===== src/rtl/mem_access_sequencer_if.sv =====
// Bundle between the memory access sequencer, the control unit that issues
// commands to it, and the unified memory port it drives.
//   master : the sequencer (takes commands, drives the memory, returns captures)
//   slave  : the environment (control unit + memory)
// Signal groups:
//   command  : cmd_valid/cmd_ready handshake, cmd_op and its address/data fields
//   memory   : pc, sr1..sr3, rd, data, two, MEMWRITE, WRITEZERO out;
//              IRO, IRT, out1..out3 back (registered inside the memory)
//   response : ir0_q, ir1_q, a_q, b_q, c_q, pc_next_q, rsp_valid, fetch_cnt
interface mem_access_sequencer_if #(
  parameter int DATA_WIDTH = 16,
  parameter int CNT_WIDTH  = 8
);
  logic                  cmd_valid;
  logic                  cmd_ready;
  logic [1:0]            cmd_op;
  logic [DATA_WIDTH-1:0] cmd_pc;
  logic [DATA_WIDTH-1:0] cmd_sr1;
  logic [DATA_WIDTH-1:0] cmd_sr2;
  logic [DATA_WIDTH-1:0] cmd_sr3;
  logic [DATA_WIDTH-1:0] cmd_rd;
  logic [DATA_WIDTH-1:0] cmd_data;

  logic [DATA_WIDTH-1:0] pc;
  logic [DATA_WIDTH-1:0] sr1;
  logic [DATA_WIDTH-1:0] sr2;
  logic [DATA_WIDTH-1:0] sr3;
  logic [DATA_WIDTH-1:0] rd;
  logic [DATA_WIDTH-1:0] data;
  logic [DATA_WIDTH-1:0] two;
  logic                  MEMWRITE;
  logic                  WRITEZERO;
  logic [DATA_WIDTH-1:0] IRO;
  logic [DATA_WIDTH-1:0] IRT;
  logic [DATA_WIDTH-1:0] out1;
  logic [DATA_WIDTH-1:0] out2;
  logic [DATA_WIDTH-1:0] out3;

  logic [DATA_WIDTH-1:0] ir0_q;
  logic [DATA_WIDTH-1:0] ir1_q;
  logic [DATA_WIDTH-1:0] a_q;
  logic [DATA_WIDTH-1:0] b_q;
  logic [DATA_WIDTH-1:0] c_q;
  logic [DATA_WIDTH-1:0] pc_next_q;
  logic                  rsp_valid;
  logic [CNT_WIDTH-1:0]  fetch_cnt;

  modport master (
    input  cmd_valid, cmd_op, cmd_pc, cmd_sr1, cmd_sr2, cmd_sr3, cmd_rd, cmd_data,
    input  IRO, IRT, out1, out2, out3,
    output cmd_ready, pc, sr1, sr2, sr3, rd, data, two, MEMWRITE, WRITEZERO,
    output ir0_q, ir1_q, a_q, b_q, c_q, pc_next_q, rsp_valid, fetch_cnt
  );

  modport slave (
    output cmd_valid, cmd_op, cmd_pc, cmd_sr1, cmd_sr2, cmd_sr3, cmd_rd, cmd_data,
    output IRO, IRT, out1, out2, out3,
    input  cmd_ready, pc, sr1, sr2, sr3, rd, data, two, MEMWRITE, WRITEZERO,
    input  ir0_q, ir1_q, a_q, b_q, c_q, pc_next_q, rsp_valid, fetch_cnt
  );
endinterface


===== src/rtl/mem_access_sequencer.sv =====
// Initiator side of the unified memory port of the memory-memory multi-cycle
// processor. Accepts one command at a time (FETCH, READ_SRC, WRITE, WRITE_BR),
// drives address/data/strobes to a memory that reads one cycle after the
// address is applied, and captures the read data for the datapath.
// Ports:
//   clk     : system clock, rising edge
//   reset_n : asynchronous active-low reset
//   bus     : mem_access_sequencer_if.master (command, memory and response groups)
// Sequences: reads  IDLE -> ADDR -> CAPT -> RESP -> IDLE
//            writes IDLE -> WR   -> RESP -> IDLE
module mem_access_sequencer #(
  parameter int DATA_WIDTH = 16,
  parameter int STEP       = 2,
  parameter int CNT_WIDTH  = 8
) (
  input logic                   clk,
  input logic                   reset_n,
  mem_access_sequencer_if.master bus
);

  localparam logic [2:0] S_IDLE = 3'd0;
  localparam logic [2:0] S_ADDR = 3'd1;
  localparam logic [2:0] S_CAPT = 3'd2;
  localparam logic [2:0] S_WR   = 3'd3;
  localparam logic [2:0] S_RESP = 3'd4;

  localparam logic [1:0] OP_FETCH    = 2'b00;
  localparam logic [1:0] OP_READ_SRC = 2'b01;
  localparam logic [1:0] OP_WRITE_BR = 2'b11;

  localparam logic [DATA_WIDTH-1:0] STEP_W    = DATA_WIDTH'(STEP);
  // A fetch consumes two instruction words, so the next PC is two steps on.
  localparam logic [DATA_WIDTH-1:0] FETCH_ADV = DATA_WIDTH'(2 * STEP);
  localparam logic [CNT_WIDTH-1:0]  CNT_MAX   = '1;

  logic [2:0] state;
  logic [2:0] state_nxt;
  logic [1:0] op;
  logic       accept;

  assign accept = bus.cmd_valid && (state == S_IDLE);

  // NOTE: every signal assigned in always_comb gets a default first so no
  // path leaves it unassigned and no latch is inferred.
  always_comb begin
    state_nxt = state;
    case (state)
      S_IDLE:  if (bus.cmd_valid) state_nxt = bus.cmd_op[1] ? S_WR : S_ADDR;
      S_ADDR:  state_nxt = S_CAPT;
      S_CAPT:  state_nxt = S_RESP;
      S_WR:    state_nxt = S_RESP;
      S_RESP:  state_nxt = S_IDLE;
      default: state_nxt = S_IDLE;
    endcase
  end

  // NOTE: sequential state uses non-blocking assignments so every register
  // samples pre-edge values regardless of statement order.
  always_ff @(posedge clk or negedge reset_n) begin
    if (!reset_n) begin
      state <= S_IDLE;
      op    <= OP_FETCH;
      bus.pc   <= '0;
      bus.sr1  <= '0;
      bus.sr2  <= '0;
      bus.sr3  <= '0;
      bus.rd   <= '0;
      bus.data <= '0;
      // NOTE: the capture registers are reset too: a reset must discard any
      // in-flight capture and leave the datapath seeing zeros.
      bus.ir0_q     <= '0;
      bus.ir1_q     <= '0;
      bus.a_q       <= '0;
      bus.b_q       <= '0;
      bus.c_q       <= '0;
      bus.pc_next_q <= '0;
      bus.fetch_cnt <= '0;
    end else begin
      state <= state_nxt;

      // Command fields are sampled only here; only the current op's fields
      // move, the others hold their last value.
      if (accept) begin
        op <= bus.cmd_op;
        case (bus.cmd_op)
          OP_FETCH: bus.pc <= bus.cmd_pc;
          OP_READ_SRC: begin
            bus.sr1 <= bus.cmd_sr1;
            bus.sr2 <= bus.cmd_sr2;
            bus.sr3 <= bus.cmd_sr3;
          end
          default: begin
            bus.rd   <= bus.cmd_rd;
            bus.data <= bus.cmd_data;
          end
        endcase
      end

      // Memory registered its outputs at the end of ADDR, so they are valid
      // throughout CAPT. Only read ops ever reach CAPT.
      if (state == S_CAPT) begin
        if (op == OP_FETCH) begin
          bus.ir0_q     <= bus.IRO;
          bus.ir1_q     <= bus.IRT;
          bus.pc_next_q <= bus.pc + FETCH_ADV;
          if (bus.fetch_cnt != CNT_MAX) bus.fetch_cnt <= bus.fetch_cnt + CNT_WIDTH'(1);
        end else begin
          bus.a_q <= bus.out1;
          bus.b_q <= bus.out2;
          bus.c_q <= bus.out3;
        end
      end
    end
  end

  // Strobes and handshake are decoded from the state register, so they fall
  // the instant reset_n is asserted.
  assign bus.cmd_ready = (state == S_IDLE);
  assign bus.MEMWRITE  = (state == S_WR);
  assign bus.WRITEZERO = (state == S_WR) && (op == OP_WRITE_BR);
  assign bus.rsp_valid = (state == S_RESP);
  assign bus.two       = STEP_W;

endmodule


===== src/flat_wrapper.sv =====
// flat-port wrapper written by rule: the top's interface ports become plain ports
module mem_access_sequencer_flat 
#(
  parameter int DATA_WIDTH = 16,
  parameter int STEP       = 2,
  parameter int CNT_WIDTH  = 8
)
  (clk, reset_n, bus_cmd_valid, bus_cmd_op, bus_cmd_pc, bus_cmd_sr1, bus_cmd_sr2, bus_cmd_sr3, bus_cmd_rd, bus_cmd_data, bus_IRO, bus_IRT, bus_out1, bus_out2, bus_out3, bus_cmd_ready, bus_pc, bus_sr1, bus_sr2, bus_sr3, bus_rd, bus_data, bus_two, bus_MEMWRITE, bus_WRITEZERO, bus_ir0_q, bus_ir1_q, bus_a_q, bus_b_q, bus_c_q, bus_pc_next_q, bus_rsp_valid, bus_fetch_cnt);
  mem_access_sequencer_if #(.DATA_WIDTH(DATA_WIDTH), .CNT_WIDTH(CNT_WIDTH)) bus_i ();
  input logic clk;
  input logic reset_n;
  input wire logic [$bits(bus_i.cmd_valid)-1:0] bus_cmd_valid;
  input wire logic [$bits(bus_i.cmd_op)-1:0] bus_cmd_op;
  input wire logic [$bits(bus_i.cmd_pc)-1:0] bus_cmd_pc;
  input wire logic [$bits(bus_i.cmd_sr1)-1:0] bus_cmd_sr1;
  input wire logic [$bits(bus_i.cmd_sr2)-1:0] bus_cmd_sr2;
  input wire logic [$bits(bus_i.cmd_sr3)-1:0] bus_cmd_sr3;
  input wire logic [$bits(bus_i.cmd_rd)-1:0] bus_cmd_rd;
  input wire logic [$bits(bus_i.cmd_data)-1:0] bus_cmd_data;
  input wire logic [$bits(bus_i.IRO)-1:0] bus_IRO;
  input wire logic [$bits(bus_i.IRT)-1:0] bus_IRT;
  input wire logic [$bits(bus_i.out1)-1:0] bus_out1;
  input wire logic [$bits(bus_i.out2)-1:0] bus_out2;
  input wire logic [$bits(bus_i.out3)-1:0] bus_out3;
  output wire logic [$bits(bus_i.cmd_ready)-1:0] bus_cmd_ready;
  output wire logic [$bits(bus_i.pc)-1:0] bus_pc;
  output wire logic [$bits(bus_i.sr1)-1:0] bus_sr1;
  output wire logic [$bits(bus_i.sr2)-1:0] bus_sr2;
  output wire logic [$bits(bus_i.sr3)-1:0] bus_sr3;
  output wire logic [$bits(bus_i.rd)-1:0] bus_rd;
  output wire logic [$bits(bus_i.data)-1:0] bus_data;
  output wire logic [$bits(bus_i.two)-1:0] bus_two;
  output wire logic [$bits(bus_i.MEMWRITE)-1:0] bus_MEMWRITE;
  output wire logic [$bits(bus_i.WRITEZERO)-1:0] bus_WRITEZERO;
  output wire logic [$bits(bus_i.ir0_q)-1:0] bus_ir0_q;
  output wire logic [$bits(bus_i.ir1_q)-1:0] bus_ir1_q;
  output wire logic [$bits(bus_i.a_q)-1:0] bus_a_q;
  output wire logic [$bits(bus_i.b_q)-1:0] bus_b_q;
  output wire logic [$bits(bus_i.c_q)-1:0] bus_c_q;
  output wire logic [$bits(bus_i.pc_next_q)-1:0] bus_pc_next_q;
  output wire logic [$bits(bus_i.rsp_valid)-1:0] bus_rsp_valid;
  output wire logic [$bits(bus_i.fetch_cnt)-1:0] bus_fetch_cnt;
  assign bus_i.cmd_valid = bus_cmd_valid;
  assign bus_i.cmd_op = bus_cmd_op;
  assign bus_i.cmd_pc = bus_cmd_pc;
  assign bus_i.cmd_sr1 = bus_cmd_sr1;
  assign bus_i.cmd_sr2 = bus_cmd_sr2;
  assign bus_i.cmd_sr3 = bus_cmd_sr3;
  assign bus_i.cmd_rd = bus_cmd_rd;
  assign bus_i.cmd_data = bus_cmd_data;
  assign bus_i.IRO = bus_IRO;
  assign bus_i.IRT = bus_IRT;
  assign bus_i.out1 = bus_out1;
  assign bus_i.out2 = bus_out2;
  assign bus_i.out3 = bus_out3;
  assign bus_cmd_ready = bus_i.cmd_ready;
  assign bus_pc = bus_i.pc;
  assign bus_sr1 = bus_i.sr1;
  assign bus_sr2 = bus_i.sr2;
  assign bus_sr3 = bus_i.sr3;
  assign bus_rd = bus_i.rd;
  assign bus_data = bus_i.data;
  assign bus_two = bus_i.two;
  assign bus_MEMWRITE = bus_i.MEMWRITE;
  assign bus_WRITEZERO = bus_i.WRITEZERO;
  assign bus_ir0_q = bus_i.ir0_q;
  assign bus_ir1_q = bus_i.ir1_q;
  assign bus_a_q = bus_i.a_q;
  assign bus_b_q = bus_i.b_q;
  assign bus_c_q = bus_i.c_q;
  assign bus_pc_next_q = bus_i.pc_next_q;
  assign bus_rsp_valid = bus_i.rsp_valid;
  assign bus_fetch_cnt = bus_i.fetch_cnt;
  mem_access_sequencer #(.DATA_WIDTH(DATA_WIDTH), .STEP(STEP), .CNT_WIDTH(CNT_WIDTH)) u_core (.clk(clk), .reset_n(reset_n), .bus(bus_i));
endmodule

===== config.mk =====
export PLATFORM = asap7
export DESIGN_NAME = mem_access_sequencer_flat
export DESIGN_NICKNAME = d
export VERILOG_FILES = /design/src/rtl/mem_access_sequencer_if.sv /design/src/rtl/mem_access_sequencer.sv /design/src/flat_wrapper.sv
export SDC_FILE = /design/constraint.sdc
export NUM_CORES = 1
export LEC_CHECK = 0
export ABC_AREA = 1
export BUFFER_PORTS_ARGS = -buffer_cell BUFx2_ASAP7_75t_R
export CAP_MARGIN = 20
export CORE_ASPECT_RATIO = 0.7
export CORE_MARGIN = 1.2
export CORE_UTILIZATION = 30
export CORNER = BC
export CTS_CLUSTER_DIAMETER = 30
export DETAILED_ROUTE_END_ITERATION = 6
export PLACE_DENSITY = 0.55
export SETUP_SLACK_MARGIN = 30.0
export SLEW_MARGIN = 20
export SYNTH_ARGS = -nofsm -noshare
export SYNTH_HDL_FRONTEND = slang
export SYNTH_SLANG_ARGS = --single-unit

===== constraint.sdc =====
# times in ps, capacitances in fF
create_clock -name clk -period 240 [get_ports clk]
set_input_delay 12 -clock clk [delete_from_list [all_inputs] [get_ports clk]]
set_output_delay 12 -clock clk [all_outputs]
set_load 1 [all_outputs]

===== asap7_excerpts/config.mk =====
# Excerpt of asap7/config.mk
# The design's config.mk overrides what is set with ?=.
export DONT_USE_CELLS          = *x1p*_ASAP7* *xp*_ASAP7*
export DONT_USE_CELLS          += SDF* ICG*
export IO_PLACER_H             ?= M4
export IO_PLACER_V             ?= M5
export MIN_ROUTING_LAYER       ?= M2
export MIN_CLK_ROUTING_LAYER   ?= M4
export MAX_ROUTING_LAYER       ?= M7

===== asap7_excerpts/tech.lef =====
# Excerpt of asap7/lef/asap7_tech_1x_201209.lef
LAYER M2
  TYPE ROUTING ;
  DIRECTION HORIZONTAL ;
  WIDTH 0.018 ;
  PITCH 0.045 0.036 ;
END M2
LAYER M3
  TYPE ROUTING ;
  DIRECTION VERTICAL ;
  PITCH 0.036 ;
  WIDTH 0.018 ;
END M3
LAYER M4
  TYPE ROUTING ;
  DIRECTION HORIZONTAL ;
  PITCH 0.048 ;
  WIDTH 0.024 ;
END M4
LAYER M5
  TYPE ROUTING ;
  DIRECTION VERTICAL ;
  PITCH 0.048 ;
  WIDTH 0.024 ;
END M5
LAYER M6
  TYPE ROUTING ;
  DIRECTION HORIZONTAL ;
  PITCH 0.064 ;
  WIDTH 0.032 ;
END M6
LAYER M7
  TYPE ROUTING ;
  DIRECTION VERTICAL ;
  PITCH 0.064 ;
  WIDTH 0.032 ;
  TYPE ROUTING ;
  DIRECTION VERTICAL ;
END M7
# Excerpt of asap7/lef/asap7sc7p5t_28_R_1x_220121a.lef
SITE asap7sc7p5t
  CLASS CORE ;
  SIZE 0.054 BY 0.270 ;
END asap7sc7p5t

===== asap7_excerpts/setRC.tcl =====
# Excerpt of asap7/setRC.tcl
# Resistance in kohm and capacitance in fF, per um of wire. Final timing uses extracted values instead.
set_layer_rc -layer M2 -resistance 4.62311E-02 -capacitance 1.84542E-01
set_layer_rc -layer M3 -resistance 3.63251E-02 -capacitance 1.53955E-01
set_layer_rc -layer M4 -resistance 2.03083E-02 -capacitance 1.89434E-01
set_layer_rc -layer M5 -resistance 1.93005E-02 -capacitance 1.71593E-01
set_layer_rc -layer M6 -resistance 1.18619E-02 -capacitance 1.76146E-01
set_layer_rc -layer M7 -resistance 1.25311E-02 -capacitance 1.47030E-01
set_wire_rc -signal -resistance 3.23151E-02 -capacitance 1.73323E-01
set_wire_rc -clock -resistance 5.13971E-02 -capacitance 1.44549E-01

===== asap7_excerpts/cells.lib =====
/* Excerpt of the cell library that the flow read, with its values unchanged. It holds, for a
   selection of cell families, the type with the most total area after synthesis. Some cells of the
   worst setup path after layout are included. Delay tables are given for some arcs of that path.
   The other tables are samples, cut to their first index points. Units and nominal conditions, the
   same in each file, are given once. Other cells, attributes and tables are omitted. */
/* asap7/lib/NLDM/asap7sc7p5t_AO_RVT_FF_nldm_211120.lib.gz */
library (asap7sc7p5t_AO_RVT_FF_nldm_211120) {
  delay_model : table_lookup;
  capacitive_load_unit (1,ff);
  leakage_power_unit : "1pW";
  time_unit : "1ps";
  voltage_unit : "1V";
  nom_temperature : 0;
  nom_voltage : 0.77;
  operating_conditions (PVT_0P77V_0C) {
    process : 1;
    temperature : 0;
    voltage : 0.77;
  }
  cell (AO21x1_ASAP7_75t_R) {
    area : 0.08748;
    leakage_power () {
      value : 82.0151;
    }
    pin (Y) {
      direction : output;
      function : "(A1 * A2) + (B)";
    }
    pin (A1) {
      direction : input;
      capacitance : 0.620008;
    }
    pin (A2) {
      direction : input;
      capacitance : 0.634173;
    }
    pin (B) {
      direction : input;
      capacitance : 0.634463;
    }
  }
}
/* asap7/lib/NLDM/asap7sc7p5t_INVBUF_RVT_FF_nldm_220122.lib.gz */
library (asap7sc7p5t_INVBUF_RVT_FF_nldm_211120) {
  lu_table_template (delay_template_7x7_x1) {
    variable_1 : input_net_transition;
    variable_2 : total_output_net_capacitance;
  }
  power_lut_template (power_template_7x7_x1) {
    variable_1 : input_transition_time;
    variable_2 : total_output_net_capacitance;
  }
  cell (BUFx8_ASAP7_75t_R) {
    area : 0.17496;
    pin (Y) {
      direction : output;
      function : "A";
      timing () {
        related_pin : "A";
        timing_sense : positive_unate;
        timing_type : combinational;
        cell_fall (delay_template_7x7_x1) {
          index_1 ("5, 10, 20, 40, 80, 160, 320");
          index_2 ("5.76, 11.52, 23.04, 46.08, 92.16, 184.32, 368.64");
          values ( \
            "18.1055, 20.7178, 25.0159, 32.523, 46.5829, 74.1905, 129.203", \
            "19.7393, 22.3462, 26.6507, 34.1545, 48.2305, 75.8333, 130.846", \
            "23.2277, 25.8247, 30.1336, 37.6486, 51.6486, 79.2662, 134.307", \
            "29.3125, 31.971, 36.2929, 43.7875, 57.8908, 85.4002, 140.287", \
            "37.9564, 40.807, 45.355, 53.0914, 67.1918, 94.517, 149.637", \
            "49.9971, 53.1634, 58.0961, 66.1311, 80.415, 107.913, 162.925", \
            "66.836, 70.3008, 75.7844, 84.4872, 98.9557, 126.451, 181.287" \
          );
        }
      }
    }
    pin (A) {
      direction : input;
      capacitance : 0.938203;
    }
  }
  cell (INVx1_ASAP7_75t_R) {
    area : 0.04374;
    leakage_power () {
      value : 32.6162;
    }
    pin (Y) {
      direction : output;
      function : "!A";
      timing () {
        related_pin : "A";
        timing_sense : negative_unate;
        timing_type : combinational;
        cell_rise (delay_template_7x7_x1) {
          index_1 ("5, 10, 20, 40, 80, 160, 320");
          index_2 ("0.72, 1.44, 2.88, 5.76, 11.52, 23.04, 46.08");
          values ( \
            "5.14806, 7.10554, 10.9386, 18.4988, 33.611, 63.8098, 124.057", \
            "6.61307, 8.77241, 12.5882, 20.1878, 35.2695, 65.3812, 125.717", \
            "8.68634, 11.5546, 16.0743, 23.6779, 38.7117, 68.7532, 129.057", \
            "11.5826, 15.3862, 21.4407, 30.6086, 45.8807, 76.0423, 136.01", \
            "15.5679, 20.7902, 28.861, 41.2033, 59.6935, 89.9615, 149.886", \
            "21.3729, 28.3053, 39.0587, 55.8996, 80.5968, 117.616, 178.899", \
            "30.1036, 39.2435, 53.6985, 75.924, 109.691, 159.007, 233.942" \
          );
        }
      }
      internal_power () {
        related_pin : "A";
        rise_power (power_template_7x7_x1) {
          index_1 ("5, 10, 20");
          index_2 ("0.72, 1.44, 2.88");
          values ( \
            "0.156114, 0.160783, 0.164614", \
            "0.150311, 0.153121, 0.155965", \
            "0.152338, 0.153436, 0.154352" \
          );
        }
      }
    }
    pin (A) {
      direction : input;
      capacitance : 0.683716;
    }
  }
}
/* asap7/lib/NLDM/asap7sc7p5t_SIMPLE_RVT_FF_nldm_211120.lib.gz */
library (asap7sc7p5t_SIMPLE_RVT_FF_nldm_250407) {
  lu_table_template (delay_template_7x7) {
    variable_1 : input_net_transition;
    variable_2 : total_output_net_capacitance;
  }
  cell (AND2x2_ASAP7_75t_R) {
    area : 0.08748;
    pin (Y) {
      direction : output;
      function : "(A * B)";
      timing () {
        related_pin : "A";
        timing_sense : positive_unate;
        timing_type : combinational;
        cell_fall (delay_template_7x7) {
          index_1 ("5, 10, 20, 40, 80, 160, 320");
          index_2 ("1.44, 2.88, 5.76, 11.52, 23.04, 46.08, 92.16");
          values ( \
            "14.7889, 17.0451, 20.8803, 27.86, 41.3652, 68.1907, 121.715", \
            "16.4898, 18.7461, 22.5859, 29.5735, 43.0813, 69.8785, 123.438", \
            "19.8157, 22.0731, 25.917, 32.9184, 46.4411, 73.2667, 126.787", \
            "25.0816, 27.4386, 31.3662, 38.4146, 51.9648, 78.7589, 132.277", \
            "32.54, 35.0937, 39.1746, 46.3279, 59.9448, 86.7175, 140.217", \
            "43.3031, 46.1448, 50.5439, 57.8752, 71.442, 98.2539, 151.8", \
            "59.4116, 62.6412, 67.507, 75.2738, 89.032, 115.719, 169.205" \
          );
        }
      }
    }
    pin (A) {
      direction : input;
      capacitance : 0.565527;
    }
    pin (B) {
      direction : input;
      capacitance : 0.577011;
    }
  }
  cell (NOR2x1_ASAP7_75t_R) {
    area : 0.08748;
    cell_leakage_power : 45.8729;
    leakage_power () {
      value : 45.8729;
    }
    pin (Y) {
      direction : output;
      function : "(!A * !B)";
    }
    pin (A) {
      direction : input;
      capacitance : 1.08944;
    }
    pin (B) {
      direction : input;
      capacitance : 1.10419;
    }
  }
}
/* asap7/lib/NLDM/asap7sc7p5t_SEQ_RVT_FF_nldm_220123.lib */
library (asap7sc7p5t_SEQ_RVT_FF_nldm_220123) {
  power_lut_template (passive_power_template_7x1) {
    variable_1 : input_transition_time;
  }
  cell (DFFASRHQNx1_ASAP7_75t_R) {
    area : 0.37908;
    leakage_power () {
      value : 190.671;
    }
    pin (QN) {
      direction : output;
      function : "IQN";
    }
    pin (CLK) {
      direction : input;
      capacitance : 0.503152;
      internal_power () {
        when : "(!D * !RESETN * !SETN * !QN)";
        rise_power (passive_power_template_7x1) {
          index_1 ("5, 10, 20");
          values ( \
            "0.3345, 0.32966, 0.324972" \
          );
        }
      }
    }
    pin (D) {
      direction : input;
      capacitance : 0.623429;
    }
    pin (RESETN) {
      direction : input;
      capacitance : 0.802909;
    }
    pin (SETN) {
      direction : input;
      capacitance : 1.16446;
    }
    ff (IQN,IQNN) {
      clear : "!SETN";
      clocked_on : "CLK";
      next_state : "!D";
      preset : "!RESETN";
    }
  }
}

Word level (Yosys, flattened, before mapping)
Index checks and enable logic that the tools add are counted.
{"block": "word_totals", "wordCells": 43, "input_bits": 181, "regBits": 205, "n_memories": 0, "romBits": 0, "latchBits": 0, "out_inout_bits": 220, "mem_bits_rw": 0}
{"block": "op_classes", "eq_ne": 8, "add_sub_neg": 2, "div": 0, "multipliers": 0, "reduce_logical": 13, "shifts": 0, "bitwise_logic": 2, "order_cmp": 0, "n_mux": 3}
{"op": "16-bit by 3-bit adder with 16-bit output (second input constant)", "count": 1}
{"op": "2-bit AND reduction", "count": 5}
{"op": "3-bit case mux with 3 select lines", "count": 1}
{"op": "8-bit by 1-bit adder with 8-bit output (second input constant)", "count": 1}
{"op": "8-bit inequality test (second input constant)", "count": 1}
{"op": "3-bit by 2-bit == test with 1-bit output (second input constant)", "count": 2}
{"op": "2-bit logical NOT", "count": 2}
{"op": "2-bit OR reduction", "count": 2}
{"op": "3-bit by 1-bit == test with 1-bit output (second input constant)", "count": 1}
{"op": "3-bit == test (second input constant)", "count": 1}
{"op": "3-bit logical NOT", "count": 1}
{"op": "3-bit two-way mux", "count": 1}
{"op": "3-bit AND reduction", "count": 1}
{"op": "2-bit by 1-bit == test with 1-bit output (second input constant)", "count": 1}
{"op": "2-bit == test (second input constant)", "count": 1}
{"op": "1-bit logical AND", "count": 2}
{"op": "2-bit two-way mux", "count": 1}
{"op": "2-bit inequality test (second input constant)", "count": 1}
{"op": "1-bit NOT", "count": 2}

Longest topological paths before layout
{"block": "depth", "ltp_word": 4, "ltp_mapped": 8}

Least setup slack after synthesis
Ideal clock, no wire load.
{"block": "synth_timing", "kind": "register -> register", "start": "register, netlist name u_core.bus.fetch_cnt[0]", "end": "register, netlist name u_core.bus.fetch_cnt[0]", "setup_ps": 14.7, "required_ps": 225.3, "arrival_ps": 175.0, "path_buffers": 0, "synth_period_minus_slack_ps": 189.7, "stages_incl_launch_ff": 7, "slack_ps": 50.3, "path_cell_list": "DFFASRHQNx1 NOR2x1 NAND2x1 NOR2x1 NAND2x1 NAND2x2 XOR2x2"}
{"block": "synth_via", "elab_chain_cells": 2}
{"element": "branches (longest 2 deep; another with 8-bit by 1-bit adder with 8-bit output)"}
Several ways; the timed one is not identified.
A chain may end at the register's enable or synchronous reset.

Final worst setup path
{"block": "layout_timing", "start": "register u_core.state[1]", "end": "register, netlist name u_core.bus.pc_next_q[14]"}
{"block": "layout_via", "elab_chain_cells": 2}
{"element": "from (decl)", "line": "mem_access_sequencer.sv:36", "source": "logic [2:0] state;"}
{"element": "from (signal assigned)", "line": "mem_access_sequencer.sv:79", "source": "state <= state_nxt;"}
{"element": "3-bit by 2-bit == test with 1-bit output", "line": "mem_access_sequencer.sv:101", "source": "if (state == S_CAPT) begin"}
{"element": "2-bit AND reduction (no line)"}
Every way passes these cells.

Cells and area after synthesis, for the excerpt's cell types
{"lib_cell": "DFFASRHQNx1", "count": 205, "total_area_um2": 77.711}
{"lib_cell": "INVx1", "count": 214, "total_area_um2": 9.360}
{"lib_cell": "NOR2x1", "count": 106, "total_area_um2": 9.273}
{"lib_cell": "AO21x1", "count": 96, "total_area_um2": 8.398}
{"lib_cell": "AND2x2", "count": 10, "total_area_um2": 0.875}
{"lib_cell": "types not in the excerpt (22)", "count": 331, "total_area_um2": 33.286}
{"lib_cell": "all cells", "count": 962, "total_area_um2": 138.904}

Cell delays on the worst setup path of the routed design
With extracted wires. A load is pins plus wire; the timer also models wire resistance, so a delay can differ from the table's value at that load.
{"block": "layout_path_start", "kind": "register -> register", "launch_clk_at_ps": 60.2}
{"lib_cell": "DFFASRHQNx1", "arc": "CLK->QN", "edge_in_out": "rise->fall", "input_wire_delay_ps": 0.0, "input_slew_ps": 13.5, "load_cap_fF": 3.04, "cell_delay_ps": 49.7}
{"lib_cell": "INVx1", "arc": "A->Y", "edge_in_out": "fall->rise", "input_wire_delay_ps": 0.2, "input_slew_ps": 28.1, "load_cap_fF": 2.08, "cell_delay_ps": 15.3}
{"lib_cell": "AND3x4", "arc": "A->Y", "edge_in_out": "rise->rise", "input_wire_delay_ps": 0.2, "input_slew_ps": 19.6, "load_cap_fF": 5.93, "cell_delay_ps": 25.8}
{"lib_cell": "NAND2x1", "arc": "B->Y", "edge_in_out": "rise->fall", "input_wire_delay_ps": 0.4, "input_slew_ps": 15.5, "load_cap_fF": 2.36, "cell_delay_ps": 11.3}
{"lib_cell": "BUFx8", "arc": "A->Y", "edge_in_out": "fall->fall", "input_wire_delay_ps": 0.1, "input_slew_ps": 15.4, "load_cap_fF": 50.58, "cell_delay_ps": 27.6}
{"lib_cell": "AND2x2", "arc": "A->Y", "edge_in_out": "fall->fall", "input_wire_delay_ps": 22.7, "input_slew_ps": 80.7, "load_cap_fF": 1.45, "cell_delay_ps": 32.6}
{"lib_cell": "AOI21x1", "arc": "B->Y", "edge_in_out": "fall->rise", "input_wire_delay_ps": 0.1, "input_slew_ps": 9.7, "load_cap_fF": 0.86, "cell_delay_ps": 9.3}
{"block": "layout_path_end", "arrival_ps": 255.6, "required_ps": 283.5, "slack_ps": 27.9}

==> summary.txt <==
Run status
  – Status: finished, violations left
  – Failing checks: negative hold slack

Placement
  – Port bufs: 384
  – Final HPWL DP: 2830 um
  – Routability cong.: between 0.5 and 0.6

Critical path
  – Flop2flop setup slack: between 20 and 30 ps
  – Startpoint types: flip-flop
  – Max FO, Critical Path: 55
  – Critical path arrival: approximately 260 ps
  – Kind of end point of the critical path: flip-flop
  – Reg2reg path depth: 6
  – Setup CP Type: reg -> reg
  – Worst endpoint required time: ~280 ps

Global routing
  – All-Layer GR Usage: 7.86%
  – Overflow after GRT: 0
  – Vias in the first global route: roughly 11000
  – Global-route wire length before repair: slightly below 6000 um
  – Largest net degree at the start of global routing: 60

Drt
  – Total Wirelength: 4350 um
  – Via count: 13300
  – DRT iter0 DRCs: 221
  – DRC violations left: 0
  – M3 wire length: 2110 um
  – M2 Wirelength: ~1500 um
  – Wire length per cell: 1.82 um
  – Drt pass-1 iters: 4
  – Wire length on M4: around 460 um
  – Post-route ant nets: 0
  – Routed vias/inst: 5.57

STA
  – Worst Tran Pin Value: ~200 ps
  – Tmin final: 212 ps
  – Setup Viol. Count Final: 0
  – Hold Slack: -4.12 ps
  – RSZ-0062 raised after global routing: true
  – Final Skew: 5.24 ps
  – Slew HR: 37.8%
  – Final hold viol count: 7
  – Setup TNS: 0 ps
  – Final slew viol count: 0
  – Final period utilization: 88.4%
  – Fmax: 4710 MHz

Clock network
  – Clk sinks: 205
  – CTS tree: done
  – CTS buffer count: 13
  – Clock root cell: BUFx8
  – Worst skew pair latency: 62 ps
  – Clk buf depth: 3
  – Clk slew on worst S/H paths: 21 ps
  – H-Tree Level Count: 1

Yosys
  – Synth warn: 1
  – Post-synthesis register bit count: 205
  – Post-Syn Area per Cell: 0.144 um^2
  – Distinct cell type count after synthesis: 27
  – Cell area after synthesis: 139 um^2
  – Seq/Total Area, Yosys: 55.9%
  – Gate Count Post-Synth: a little under 1000

Final layout
  – Layout area overhead: 67.1%
  – N_diodes: 0
  – Fill cell count: 2277
  – Nets: 2405
  – Layout cell share with drive strength beyond 1: between 50% and 60%

Floorplan
  – Die boundary height: 20.4 um
  – Number of cell rows: 66
  – Initial Util: 30.4%
  – Die width: 28.1 um
  – IO Pins: 401
  – DIE AREA: 574 um^2
  – Core area: 457 um^2

Min path
  – HP Class: in -> async

Run
  – # Max-Cap Violations: 0

Pwr
  – P_leak: 0.115 uW
  – Pwr Density: 30700 nW/um^2
  – Peak supply drop: 8.43 mV
per-stage QoR:
step                      setup WS, ps  total power [uW]  cell area, um^2  utilization [%]  instances
after floorplan                   50.3              4700              148                -       1181
after global placement            25.4              5600              177             38.8       1695
after detailed placement          24.0              5610              177             38.8       1695
after CTS                         30.3              6930              207             45.3       2062
after global routing              24.8              7400              232             50.8       2396
final                             27.9              7130              232             50.8       2396
timing repair:
action | 4_1_cts | 5_1_grt
endpoints found under the setup margin | 21 | 80
resized for setup | 3 | 6
hold endpoints to repair | 231 | 225
hold buffers | 346 | 327
setup buffers | 0 | 6
cloned | 0 | 1
path summary, 6_finish.rpt:
path / start / end
max in group asynchronous: reset_n / u_core.bus.pc_next_q[9]$_DFFE_PN0P_
setup reg to reg: u_core.state[1]$_DFFE_PN0P_ / u_core.bus.pc_next_q[14]$_DFFE_PN0P_
min in group clk: bus_out2[6] / u_core.bus.b_q[6]$_DFFE_PN0P_
hold reg to reg: u_core.bus.pc_next_q[7]$_DFFE_PN0P_ / u_core.bus.pc_next_q[7]$_DFFE_PN0P_
setup / recovery: u_core.state[1]$_DFFE_PN0P_ / u_core.bus.pc_next_q[14]$_DFFE_PN0P_
hold / removal: reset_n / u_core.bus.ir1_q[6]$_DFFE_PN0P_
report_power, final:
part / switching, uW / internal, uW
clock: 465 / 501
sequential: 446 / 2140
combinational: 1590 / 2000
total: 2500 / 4630
layout by cell type (no fill, tap or decap), drive strengths merged:
cell type | netlist | routed
AO22 | 1 | 1
NAND2 | 98 | 98
XOR2 | 8 | 8
TIELO | 1 | 15
AO21 | 125 | 125
AND2 | 11 | 11
NAND3 | 1 | 1
AOI21 | 3 | 3
NOR3 | 1 | 1
OAI22 | 1 | 1
OAI21 | 12 | 12
DFFASRHQN | 205 | 205
OA21 | 69 | 69
BUF | 62 | 1109
TIEHI | 1 | 206
INV | 215 | 217
XNOR2 | 1 | 1
AND3 | 41 | 41
NOR2 | 106 | 106
worst max-delay path, stage by stage, from the launching register on:
cell,delay [ps]
DFFASRHQNx1,50
INVx1,15
AND3x4,26
NAND2x1,11
BUFx8,28
AND2x2,33
AOI21x1,9
kinds of logic after synthesis:
group,Yosys count,share of synthesized area (%)
XOR/XNOR,9,1.04
other,2,0.0630
AND/OR/NAND/NOR,258,16.5
flip-flops,205,55.9
AO/OA/AOI/OAI,211,14.7
buffers and inverters,277,11.7
area by class of cell:
class | count | area (um^2) | share of cell area (%)
Clock buffer | 19 | 4.37 | 1.88
Timing Repair Buffer | 1090 | 80.8 | 34.8
Inverter | 215 | 9.42 | 4.06
Tie cell | 221 | 9.67 | 4.17
Sequential cell | 205 | 77.7 | 33.5
Multi-Input combinational cell | 478 | 45.0 | 19.4
Tap cell | 166 | 4.84 | 2.09
Clock inverter | 2 | 0.204 | 0.0880
sequential cells by signal, indices dropped and copies added (netlist names), 3 cells and up:
signal                flops
u_core.bus.data          16
u_core.bus.rd            16
u_core.bus.pc            16
u_core.state              3
u_core.bus.ir0_q         16
u_core.bus.sr3           16
u_core.bus.sr2           16
u_core.bus.ir1_q         16
u_core.bus.b_q           16
u_core.bus.pc_next_q     16
u_core.bus.a_q           16
u_core.bus.c_q           16
u_core.bus.fetch_cnt      8
u_core.bus.sr1           16
cell usage after synthesis (all sizes together):
master,instances,area (um^2)
DFFASRHQN,205,77.7
XOR2,8,1.28
BUF,62,6.87
AND2,11,1.02
NAND2,98,8.75
OAI22,1,0.146
NOR2,106,9.27
NOR3,1,0.160
AO22,1,0.131
OA21,69,7.04
TIELO,1,0.0437
TIEHI,1,0.0437
OAI21,12,1.40
AO21,125,11.4
AOI21,3,0.350
AND3,41,3.59
INV,215,9.42
XNOR2,1,0.160
NAND3,1,0.160
metal layers:
metal  GRT usage, %  share of wire, %  vias up
M7                0                 0        -
M6                0                 0        0
M5             3.12               6.1        2
M4             3.47                10      285
M3             14.8                48      897
M2             17.4                35     6994
M1                -                 -     5170
No activity file was read; power rests on OpenSTA's default activity.
